## src/rtl/mh_4s2_seq.sv

```systemverilog
// mh_4s2_seq
// Sequential 4-to-2 priority encoder with sticky request buffering.
// Requests on Y3..Y0 are captured every edge into PEND and issued one at a
// time, highest priority first, as a 2-bit code over a VALID/READY handshake.
//
// Parameters:
//   PRIO_HIGH  1: Y3 highest priority, Y0 lowest; 0: Y0 highest, Y3 lowest
//
// Ports:
//   CLK      in   system clock, rising edge
//   RST_N    in   asynchronous active-low reset
//   Y0..Y3   in   request lines for codes 00..11 (level-sampled)
//   READY    in   consumer accepts {I1,I0} when high together with VALID
//   ERR_CLR  in   synchronous clear of ERR
//   I1, I0   out  issued code (MSB, LSB)
//   VALID    out  {I1,I0} holds an unconsumed code
//   PEND     out  pending-request register, bit n = Yn
//   ERR      out  sticky non-one-hot flag
//
// Build option:
//   MH_4S2_ONEHOT_CHK_EN  defined: one-hot checker drives ERR.
//                         undefined: ERR tied low, ERR_CLR ignored.

module mh_4s2_seq #(
    parameter int PRIO_HIGH = 1
) (
    input  logic       CLK,
    input  logic       RST_N,
    input  logic       Y0,
    input  logic       Y1,
    input  logic       Y2,
    input  logic       Y3,
    input  logic       READY,
    input  logic       ERR_CLR,
    output logic       I1,
    output logic       I0,
    output logic       VALID,
    output logic [3:0] PEND,
    output logic       ERR
);

    typedef enum logic {
        IDLE = 1'b0,
        HOLD = 1'b1
    } state_t;

    state_t     state;
    logic [3:0] req;
    logic [3:0] grant;
    logic [1:0] grant_idx;
    logic       load;

    always_comb begin
        req  = {Y3, Y2, Y1, Y0};
        // The output slot is free when empty or being accepted this edge.
        load = ((state == IDLE) || READY) && (PEND != '0);

        grant_idx = '0;
        if (PRIO_HIGH != 0) begin
            if (PEND[3])      grant_idx = 2'd3;
            else if (PEND[2]) grant_idx = 2'd2;
            else if (PEND[1]) grant_idx = 2'd1;
            else              grant_idx = 2'd0;
        end else begin
            if (PEND[0])      grant_idx = 2'd0;
            else if (PEND[1]) grant_idx = 2'd1;
            else if (PEND[2]) grant_idx = 2'd2;
            else              grant_idx = 2'd3;
        end

        grant = load ? (4'b0001 << grant_idx) : '0;
    end

    assign VALID = (state == HOLD);

    always_ff @(posedge CLK or negedge RST_N) begin
        if (!RST_N) begin
            state <= IDLE;
            PEND  <= '0;
            I1    <= 1'b0;
            I0    <= 1'b0;
        end else begin
            // New requests are OR-ed in after the grant is removed, so a
            // request arriving on its own grant edge stays pending.
            PEND <= (PEND & ~grant) | req;
            case (state)
                IDLE: begin
                    if (load) begin
                        state    <= HOLD;
                        {I1, I0} <= grant_idx;
                    end
                end
                HOLD: begin
                    if (READY) begin
                        if (load) begin
                            {I1, I0} <= grant_idx;
                        end else begin
                            state <= IDLE;
                        end
                    end
                end
                default: state <= IDLE;
            endcase
        end
    end

`ifdef MH_4S2_ONEHOT_CHK_EN
    logic multi_req;

    // More than one bit set: clearing the lowest set bit leaves something.
    assign multi_req = ((req & (req - 4'd1)) != '0);

    always_ff @(posedge CLK or negedge RST_N) begin
        if (!RST_N) begin
            ERR <= 1'b0;
        end else if (multi_req) begin
            ERR <= 1'b1;
        end else if (ERR_CLR) begin
            ERR <= 1'b0;
        end
    end
`else
    logic unused_err_clr;

    assign unused_err_clr = ERR_CLR;
    assign ERR            = 1'b0;
`endif

endmodule

```

## config.mk

```make
export PLATFORM = ihp-sg13g2
export DESIGN_NAME = mh_4s2_seq
export DESIGN_NICKNAME = d
export VERILOG_FILES = /design/src/rtl/mh_4s2_seq.sv
export SDC_FILE = /design/constraint.sdc
export NUM_CORES = 1
export LEC_CHECK = 0
export BUFFER_PORTS_ARGS = -buffer_cell sg13g2_buf_2
export CAP_MARGIN = 20
export CORE_AREA = 20 20 83 86
export CTS_CLUSTER_DIAMETER = 30
export DETAILED_ROUTE_END_ITERATION = 10
export DIE_AREA = 0 0 103 106
export SLEW_MARGIN = 40
export SYNTH_ARGS = -nofsm -noshare
export SYNTH_HDL_FRONTEND = slang
export SYNTH_SLANG_ARGS = --single-unit
```

## constraint.sdc

```tcl
create_clock -name CLK -period 0.8 [get_ports CLK]
set_input_delay 0.12 -clock CLK [delete_from_list [all_inputs] [get_ports CLK]]
set_output_delay 0.12 -clock CLK [all_outputs]
set_load 0.05 [all_outputs]
```

Word-level counts from Yosys, hierarchy flattened
Index checks and enable logic that the tools add are counted.
{"block": "word_totals", "register_bits": 7}
{"block": "classes", "eq_ne": 1, "n_mux": 13, "n_reduce_logical": 3, "shift": 1, "bitwise": 4}
{"cell": "2-to-1 mux 1 bit", "count": 7}
{"cell": "one-hot mux 1 bit (2 select lines)", "count": 3}
{"cell": "AND 4 bit", "count": 1}
{"cell": "2-to-1 mux 2 bit", "count": 2}
{"cell": "2-to-1 mux 4 bit", "count": 1}
{"cell": "NOT 4 bit", "count": 1}
{"cell": "OR 4 bit", "count": 1}
{"cell": "nonzero test 4 bit", "count": 1}
{"cell": "left shift 1 x 2 -> 4 bit (first input constant)", "count": 1}
{"cell": "!= test 2 bit (second input constant)", "count": 1}
{"cell": "logical AND 1 bit", "count": 1}
{"cell": "logical OR 1 bit", "count": 1}
{"cell": "NOT 1 bit", "count": 1}

Depth between registers and ports, before layout
Gate-level depths: netlist (run 1).
{"block": "logic_depth", "ltp_word": 8, "ltp_mapped": 3}

Least setup slack after synthesis (run 1)
No wires, ideal clock.
{"block": "synth_timing", "kind": "reg-to-reg", "startpoint": "reg state, in the netlist VALID", "endpoint": "reg I1", "path_stages_with_launch": 4, "arrival_time_ps": 651, "slack_ps": 20, "cell_sequence": "dfrbpq_1 > nor2b_2 > o21ai_1 > o21ai_1"}
{"block": "synth_via", "elab_chain_cells": 6}
{"item": "start: declaration", "line_no": "47", "source": "state_t state;"}
{"item": "start signal: assignment", "line_no": "78", "source": "state <= IDLE;"}
{"item": "start signal: assignment", "line_no": "89", "source": "state <= HOLD;"}
{"item": "start signal: assignment", "line_no": "98", "source": "state <= IDLE;"}
{"item": "NOT 1 bit"}
{"item": "logical OR 1 bit", "line_no": "56", "source": "load = ((state == IDLE) || READY) && (PEND != '0);"}
{"item": "logical AND 1 bit", "line_no": "56"}
{"item": "2-to-1 mux 1 bit (2 in a row)"}
{"item": "one-hot mux 1 bit (2 select lines)", "line_no": "86", "source": "case (state)"}
{"item": "end signal: assignment", "line_no": "90", "source": "{I1, I0} <= grant_idx;"}
{"item": "end signal: assignment", "line_no": "96", "source": "{I1, I0} <= grant_idx;"}
{"item": "end: declaration", "line_no": "35", "source": "output logic I1,"}
Parallel ways exist; a longest one is shown, timed or not. The select of a mux whose other input is x is not followed.
A chain may end at the register's enable or synchronous reset.

Final worst setup path (run 1)
{"block": "layout_timing", "startpoint": "reg PEND[0]", "endpoint": "out PEND[0]"}
{"item": "start: declaration", "line_no": "38", "source": "output logic [3:0] PEND,"}
{"item": "start signal: assignment", "line_no": "85", "source": "PEND <= (PEND & ~grant) | req;"}
No word-level cell between the ends.

==> results of run 1 <==
[cell usage after synthesis, drive strengths merged]
cell    instances  share of area
nor2b           2          0.047
nand2b          3          0.050
nor2            5          0.066
a21o            1          0.023
o21ai           5          0.083
nand2           1          0.013
inv             3          0.030
dfrbpq          7           0.63
tielo           1          0.013
a21oi           2          0.033
buf             1          0.013
[cell type report]
cell class,instances,area share
sequential,7,0.4974
tie,1,0.01053
inverter,3,0.02368
timing repair buffer,13,0.1711
clock inverter,1,0.007895
multi-input combinational,19,0.2500
clock buffer,3,0.03947
[routing by layer]
layer | share of wire | wire [um] | up-vias
Metal2 | 0.39 | 447 | 105
Metal5 | 0 | 0 | -
Metal3 | 0.61 | 694 | 2
Metal4 | 0.0044 | 5 | 0
Metal1 | - | - | 133
[worst max path at each step]
stage	slack, ps	cells past startpoint	to
2_1_floorplan	20	3	I1
3_3_place_gp	180	3	PEND[1]
3_5_place_dp	150	3	PEND[1]
4_1_cts	110	1	PEND[0]
5_1_grt	80	3	PEND[1]
6_report	120	1	PEND[0]
[power groups by stage]
stage	clock network, W	registers (W)	logic, W
3_3_place_gp	0	0.000471	0.0000804
5_1_grt	0.000169	0.000469	0.0000856
3_5_place_dp	0	0.000472	0.0000803
6_report	0.000152	0.000467	0.0000794
4_1_cts	0.000156	0.000467	0.0000806
2_1_floorplan	0	0.000498	0.0000225
[logic make-up (layout without fill, tap and decap cells)]
logic type / count (synthesis) / after routing / share of synthesized area
compound gates: 8 / 8 / 0.1395
other cells: 1 / 1 / 0.01329
simple gates: 11 / 11 / 0.1761
buf+inv: 4 / 20 / 0.04319
flops: 7 / 7 / 0.6279
[state kept, by name, summed over array words and instances (netlist names)]
register / cells
I1: 1
I0: 1
PEND: 4
VALID: 1
[stage by stage]
step / total power (W) / cells / util / setup WS (ps)
floorplan: 0.0005210 / 31 / - / 20.36
global placement: 0.0005516 / 43 / 0.1740 / 175.5
detailed placement: 0.0005527 / 43 / 0.1740 / 154.2
CTS: 0.0007040 / 47 / 0.1827 / 114.9
global route: 0.0007230 / 47 / 0.1827 / 82.00
finish: 0.0006982 / 47 / 0.1827 / 118.0
==> flow_metrics.tcl, run 1 <==
set metrics [dict create \
    critical_path.top_delay_family "flip-flops" \
    port-buffer-count 13 \
    first_global_vias 255 \
    fin_crit_ps 682.0 \
    seqCellArea_sq_um 342.9 \
    p_leak_nw 192.2 \
    die_y_um 106 \
    path_class "register to output pin" \
    rsz0062_at_grt "false" \
    finalSetupViolCount 0 \
    syn-instance-count 31 \
    drive_above_1_share 0.3830 \
    cp_max_fo 4 \
    busiest_layer "Metal3" \
    crit_chain "buf_2" \
    internal_power_w 0.0005621 \
    crit_required_ps 680 \
    r2r_end "PEND[1]" \
    final_common_cell "buf_2" \
    synth_area_per_cell_sq_um 17.62 \
    cts_root_buf "buf_2" \
    rows 16 \
    cts_sinks 7 \
    net-switching-power_w 0.0001358 \
    slew_violations 0 \
    grt_max_degree 8 \
    r2r_start "VALID" \
    seq_power_share 0.669 \
    cts_tree "built" \
    grt_first_pass_wirelength_um 1684 \
    grt.total_usage 0.01599 \
    whs_path_depth 2 \
    period_share 0.8525 \
    use_metal3 0.03654 \
    pin_count 16 \
    finalHoldViolCount 0 \
    swShare 0.1946 \
    cts_made_buffers 3 \
    vdd.ir_drop.worst_mv 7.237 \
    drv_fanout 0 \
    fmax_mhz 1466 \
    cpMaxStageDelayCell "dfrbpq_1" \
    multi_input_area_sq_um 172.4 \
    place_area_sq_um 656.8 \
    combPwrFrac 0.114 \
    die_w_um 103 \
    reg2regPathDepth 3 \
    dp_hpwl_um 927 \
    antenna_cells 0 \
    clockBufferDepth 2 \
    core_sq_um 3774 \
    ys_seq_elements 7 \
    area.growth.synth_to_final_pct 26.25 \
    clkTransAtPathRegs_ps 50 \
    clock_latency_ps 150 \
    wl_per_cell_um 24.40 \
    finish.instance_area_sq_um 689.5 \
    overflow 0 \
    ant_nets 0 \
    cap_violations 0 \
    whs_ps 127.9 \
    first_pass_iters 2 \
    nWellTaps 0 \
    min_to "PEND[3]" \
    yosysWarnings 1 \
    startpoint "PEND[0]" \
    arrival_ps 560 \
    drt_wl_total_um 1147 \
    hp-class "input pin to register" \
    p_clk_frac 0.218 \
    avgViaCountPerCell 5.106 \
    startpoint_type "register" \
    remaining_drc_errors 0 \
    initial_core_util 0.1447 \
    grt_use_metal2 0.02529 \
    final_nets 56 \
    cp-end-kind "output pin" \
    metal4_usage 0 \
    ctsHoldBuffers 0 \
    htree_levels 1 \
    slew_headroom 0.9395 \
    num_vias 240 \
    hp-start "Y3" \
    fin_skew_ps 4.285 \
    power_density_nw_per_um2 1013 \
    tns_ps 0 \
    n_fill_cell 287 \
    final_cell_mix "buf_2, dfrbpq_1, o21ai_1, nor2_1, inv_1" \
    path_buf_inv 1 \
    status "finished clean" \
    regToRegSetupSlack_ps 150 \
    drt_iter0_drc 13 \
    cts_resized 0 \
    gp_congestion 0.5116 \
    synth_area_sq_um 546.1 \
    post-cts-setup-buffers 0 \
    ys_seq_area_frac 0.6279 \
    worstMarginPinSlew_ps 151.6 \
    dieArea_sq_um 10920 \
    antenna_found_initial 0 \
    slowest_delay_ps 240 \
    synth_cell_types 11 \
    synth_nets 39 \
]
(Power assumes the default switching activity.)
==> run 2, diff against run 1 <==
CTS_BUF_LIST = sg13g2_buf_8   (was not set)
SKIP_CTS_REPAIR_TIMING = 1   (was not set)
==> flow_metrics.tcl, run 2 (synthesis gave the netlist of run 1 again) <==
set metrics [dict create \
    combPwrFrac 0.086 \
    min_to "PEND[3]" \
    drive_above_1_share 0.3830 \
    num_vias 240 \
    layout.cells.non_filler 47 \
    nWellTaps 0 \
    first_pass_iters 2 \
    fin_crit_ps 643.1 \
    wl_per_cell_um 24.74 \
    regToRegSetupSlack_ps 160 \
    final_nets 56 \
    clkTransAtPathRegs_ps 20 \
    worstMarginPinSlew_ps 150.4 \
    overflow 0 \
    internal_power_w 0.0007655 \
    die_w_um 103 \
    status "finished clean" \
    path_class "register to register" \
    first_global_vias 254 \
    rsz0062_at_grt "false" \
    swShare 0.1736 \
    whs_path_depth 2 \
    slew_headroom 0.9400 \
    grt_first_pass_wirelength_um 1699 \
    crit_required_ps 790 \
    grt_max_degree 8 \
    r2r_end "PEND[1]" \
    port-buffer-count 13 \
    antenna_found_initial 0 \
    pin_count 16 \
    p_clk_frac 0.408 \
    remaining_drc_errors 0 \
    seq_power_share 0.506 \
    arrival_ps 640 \
    cts_tree "built" \
    r2r_start "VALID" \
    core_sq_um 3774 \
    drt_iter0_drc 20 \
    period_share 0.8039 \
    rows 16 \
    cap_violations 0 \
    hp-start "Y3" \
    reg2regPathDepth 3 \
    fmax_mhz 1555 \
    drv_fanout 0 \
    htree_levels 1 \
    final_cell_mix "buf_2, dfrbpq_1, o21ai_1, nor2_1, inv_1" \
    initial_core_util 0.1447 \
    final_common_cell "buf_2" \
    largest_register_ff_count 4 \
    area.growth.synth_to_final_pct 34.22 \
    grt.total_usage 0.01695 \
    power_density_nw_per_um2 1264 \
    cp_max_fo 7 \
    avgViaCountPerCell 5.106 \
    finalHoldViolCount 0 \
    cts_sinks 7 \
    gp_congestion 0.5116 \
    slew_violations 0 \
    antenna_cells 0 \
    p_leak_nw 191.7 \
    cts_root_buf "buf_8" \
    dp.cells 43 \
    cts_made_buffers 3 \
    finalSetupViolCount 0 \
    drt_wl_total_um 1163 \
    clockBufferDepth 2 \
    clock_latency_ps 120 \
    fin_skew_ps 0.8480 \
    tns_ps 0 \
    dieArea_sq_um 10920 \
    die_y_um 106 \
    startpoint_type "register" \
    top_register "PEND" \
    dp_hpwl_um 927 \
    ant_nets 0 \
    cp-end-kind "register" \
    vdd.ir_drop.worst_mv 5.260 \
    net-switching-power_w 0.0001609 \
    hp-class "input pin to register" \
]
==> run 2: cell count changes in the layout (fill, tap and decap cells not counted) <==
cell / previous run / this run
buf_2: 16 / 13
buf_8: 0 / 3
==> run 2: worst max-delay path by stage <==
stage                    to    start  depth (start not counted)
floorplan                I1    VALID                          3
global placement    PEND[1]    VALID                          3
detailed placement  PEND[1]    VALID                          3
CTS                 PEND[0]  PEND[2]                          3
global route        PEND[1]    VALID                          3
finish              PEND[1]    VALID                          3
==> run 2: area by class of cell <==
class,instances,area [sq um]
Timing Repair Buffer,13,117.9
Fill cell,281,3041
Inverter,3,16.33
Clock inverter,1,5.443
Tie cell,1,7.258
Sequential cell,7,342.9
Multi-Input combinational cell,19,172.4
Clock buffer,3,70.76
==> run 2: critical path, stage by stage, from the launching register on <==
cell	delay (ps)
dfrbpq_1	180
nor2b_2	190
nor2b_2	70
o21ai_1	80
==> run 2: per-layer routing <==
layer / up-vias / routed length [um] / share of wire / global-route usage
Metal1: 134 / - / - / -
Metal2: 104 / 473 / 0.41 / 0.02989
Metal3: 2 / 685 / 0.59 / 0.03654
Metal4: 0 / 5 / 0.0043 / 0
Metal5: - / 0 / 0 / 0
==> run 2: per-stage QoR <==
step	util	power (W)	hold WS, ps	area (sq um)	worst slack (ps)
after CTS	0.1942	0.0009333	154.2	733.0	145.1
after detailed placement	0.1740	0.0005527	284.0	656.8	154.2
final	0.1942	0.0009265	157.0	733.0	156.9
after floorplan	-	0.0005210	213.3	546.1	20.36
after global routing	0.1942	0.0009528	157.6	733.0	88.38
after global placement	0.1740	0.0005516	278.8	656.8	175.5
==> run 2: power by group through the flow <==
stage          Sequential (W)  Combinational [W]  Clock (W)
2_1_floorplan        0.000498          0.0000225          0
3_3_place_gp         0.000471          0.0000804          0
3_5_place_dp         0.000472          0.0000803          0
4_1_cts              0.000470          0.0000806   0.000383
5_1_grt              0.000471          0.0000856   0.000396
6_report             0.000469          0.0000793   0.000378
==> run 3, diff against run 2 <==
ABC_AREA = 1   (was not set)
==> flow_metrics.tcl, run 3 <==
set metrics [dict create \
    cts_made_buffers 3 \
    first_global_vias 283 \
    drive_above_1_share 0.5000 \
    arrival_ps 650 \
    synthTopCellsByArea "dfrbpq_1, nand2_2, nand2_1" \
    die_w_um 103 \
    synth_cell_types 13 \
    port-buffer-count 13 \
    p_leak_nw 191.9 \
    synthTopCellsByCount "dfrbpq_1, nand2_2, nand2_1" \
    drv_fanout 0 \
    pin_count 16 \
    slew_violations 0 \
    remaining_drc_errors 0 \
    p_clk_frac 0.402 \
    wl_per_cell_um 22.06 \
    clkTransAtPathRegs_ps 20 \
    startpoint_type "register" \
    ys_seq_elements 7 \
    vdd.ir_drop.worst_mv 16.30 \
    ys.flop_type "dfrbpq_1" \
    drt_wl_total_um 1147 \
    cp-end-kind "register" \
    clock_latency_ps 120 \
    status "finished clean" \
    cp_max_fo 5 \
    dp_hpwl_um 956.8 \
    cts_tree "built" \
    nWellTaps 0 \
    ys_seq_area_frac 0.5693 \
    synth_area_sq_um 602.4 \
    num_vias 243 \
    yosys.area.top_type "dfrbpq_1" \
    antenna_cells 0 \
    area.growth.synth_to_final_pct 31.02 \
    syn-instance-count 36 \
    crit_required_ps 810 \
    cts_sinks 7 \
    die_y_um 106 \
    core_sq_um 3774 \
    combPwrFrac 0.095 \
    htree_levels 1 \
    drt_iter0_drc 16 \
    avgViaCountPerCell 4.673 \
    synth.top_cell.area_share 0.5693 \
    final_cell_mix "buf_2, dfrbpq_1, nand2_2" \
    final_common_cell "buf_2" \
    finalHoldViolCount 0 \
    path_class "register to register" \
    initial_core_util 0.1596 \
    finalSetupViolCount 0 \
    n_fill_cell 268 \
    worstMarginPinSlew_ps 116.8 \
    internal_power_w 0.0007684 \
    cts_root_buf "buf_8" \
    largest_register_ff_count 4 \
    fmax_mhz 1547 \
    gp_congestion 0.5234 \
    net-switching-power_w 0.0001662 \
    tns_ps 0 \
    ant_nets 0 \
    rows 16 \
    top_register "PEND" \
    final_nets 61 \
    grt_first_pass_wirelength_um 1764 \
    seq_power_share 0.502 \
    fin_crit_ps 646.5 \
    grt_max_degree 9 \
    synth_nets 44 \
    power_density_nw_per_um2 1184 \
    period_share 0.8081 \
    fin_skew_ps 0.3350 \
    clockBufferDepth 2 \
    grt.total_usage 0.01763 \
    swShare 0.1778 \
    synth_area_per_cell_sq_um 16.73 \
    cap_violations 0 \
    dieArea_sq_um 10920 \
    overflow 0 \
    yosysWarnings 1 \
    antenna_found_initial 0 \
    whs_ps 159.5 \
    first_pass_iters 2 \
    hp-class "input pin to register" \
    slew_headroom 0.9534 \
    rsz0062_at_grt "false" \
]
==> run 3: logic make-up (layout without fill, tap and decap cells) <==
logic type	Yosys count	in the layout	share of synthesized area
simple gates	19	19	0.3012
flops	7	7	0.5693
buf+inv	6	22	0.06024
compound gates	3	3	0.05723
other cells	1	1	0.01205
==> run 3: through the flow <==
stage	setup WS (ps)	instances	util	power, W	cell area, sq um
after floorplan	53.29	36	-	0.0005302	602.4
final	153.5	52	0.2091	0.0009348	789.3
after global placement	167.0	48	0.1889	0.0005615	713.1
after global routing	102.8	52	0.2091	0.0009730	789.3
after detailed placement	155.2	48	0.1889	0.0005630	713.1
after CTS	146.2	52	0.2091	0.0009415	789.3
==> run 3: final timing paths <==
kind,from,endpoint,slack [ps],cells past startpoint
min reg2reg,I1,I1,290,2
max in group asynchronous,RST_N,VALID,540,1
min in group asynchronous,RST_N,PEND[1],240,1
min,Y1,PEND[1],160,2
max reg2reg,PEND[2],I0,150,5
max,PEND[2],I0,150,5
==> run 3: power by group through the flow <==
stage / logic (W) / clock network [W] / registers, W
2_1_floorplan: 0.0000300 / 0 / 0.000500
3_3_place_gp: 0.0000892 / 0 / 0.000472
3_5_place_dp: 0.0000907 / 0 / 0.000472
4_1_cts: 0.0000911 / 0.000381 / 0.000470
5_1_grt: 0.0000963 / 0.000406 / 0.000471
6_report: 0.0000892 / 0.000376 / 0.000469
==> run 3: final cells by class <==
cell class / count / area, sq um / share of cell area
clock buffer: 3 / 70.76 / 0.08966
clock inverter: 1 / 5.443 / 0.006897
inverter: 5 / 29.03 / 0.03678
multi-input combinational: 22 / 215.9 / 0.2736
sequential: 7 / 342.9 / 0.4345
tie: 1 / 7.258 / 0.009195
timing repair buffer: 13 / 117.9 / 0.1494
==> run 3: critical path, stage by stage (launching register included) <==
cell	delay [ps]
dfrbpq_1	200
nor2_2	120
nand2_2	80
nand2_2	50
nand2_2	50
nand2_2	30
==> run 3: per-layer routing <==
| layer | track usage | wire length, um |
|---|---|---|
| Metal4 | 0 | 0 |
| Metal3 | 0.03851 | 670 |
| Metal2 | 0.03034 | 477 |
| Metal5 | 0 | 0 |
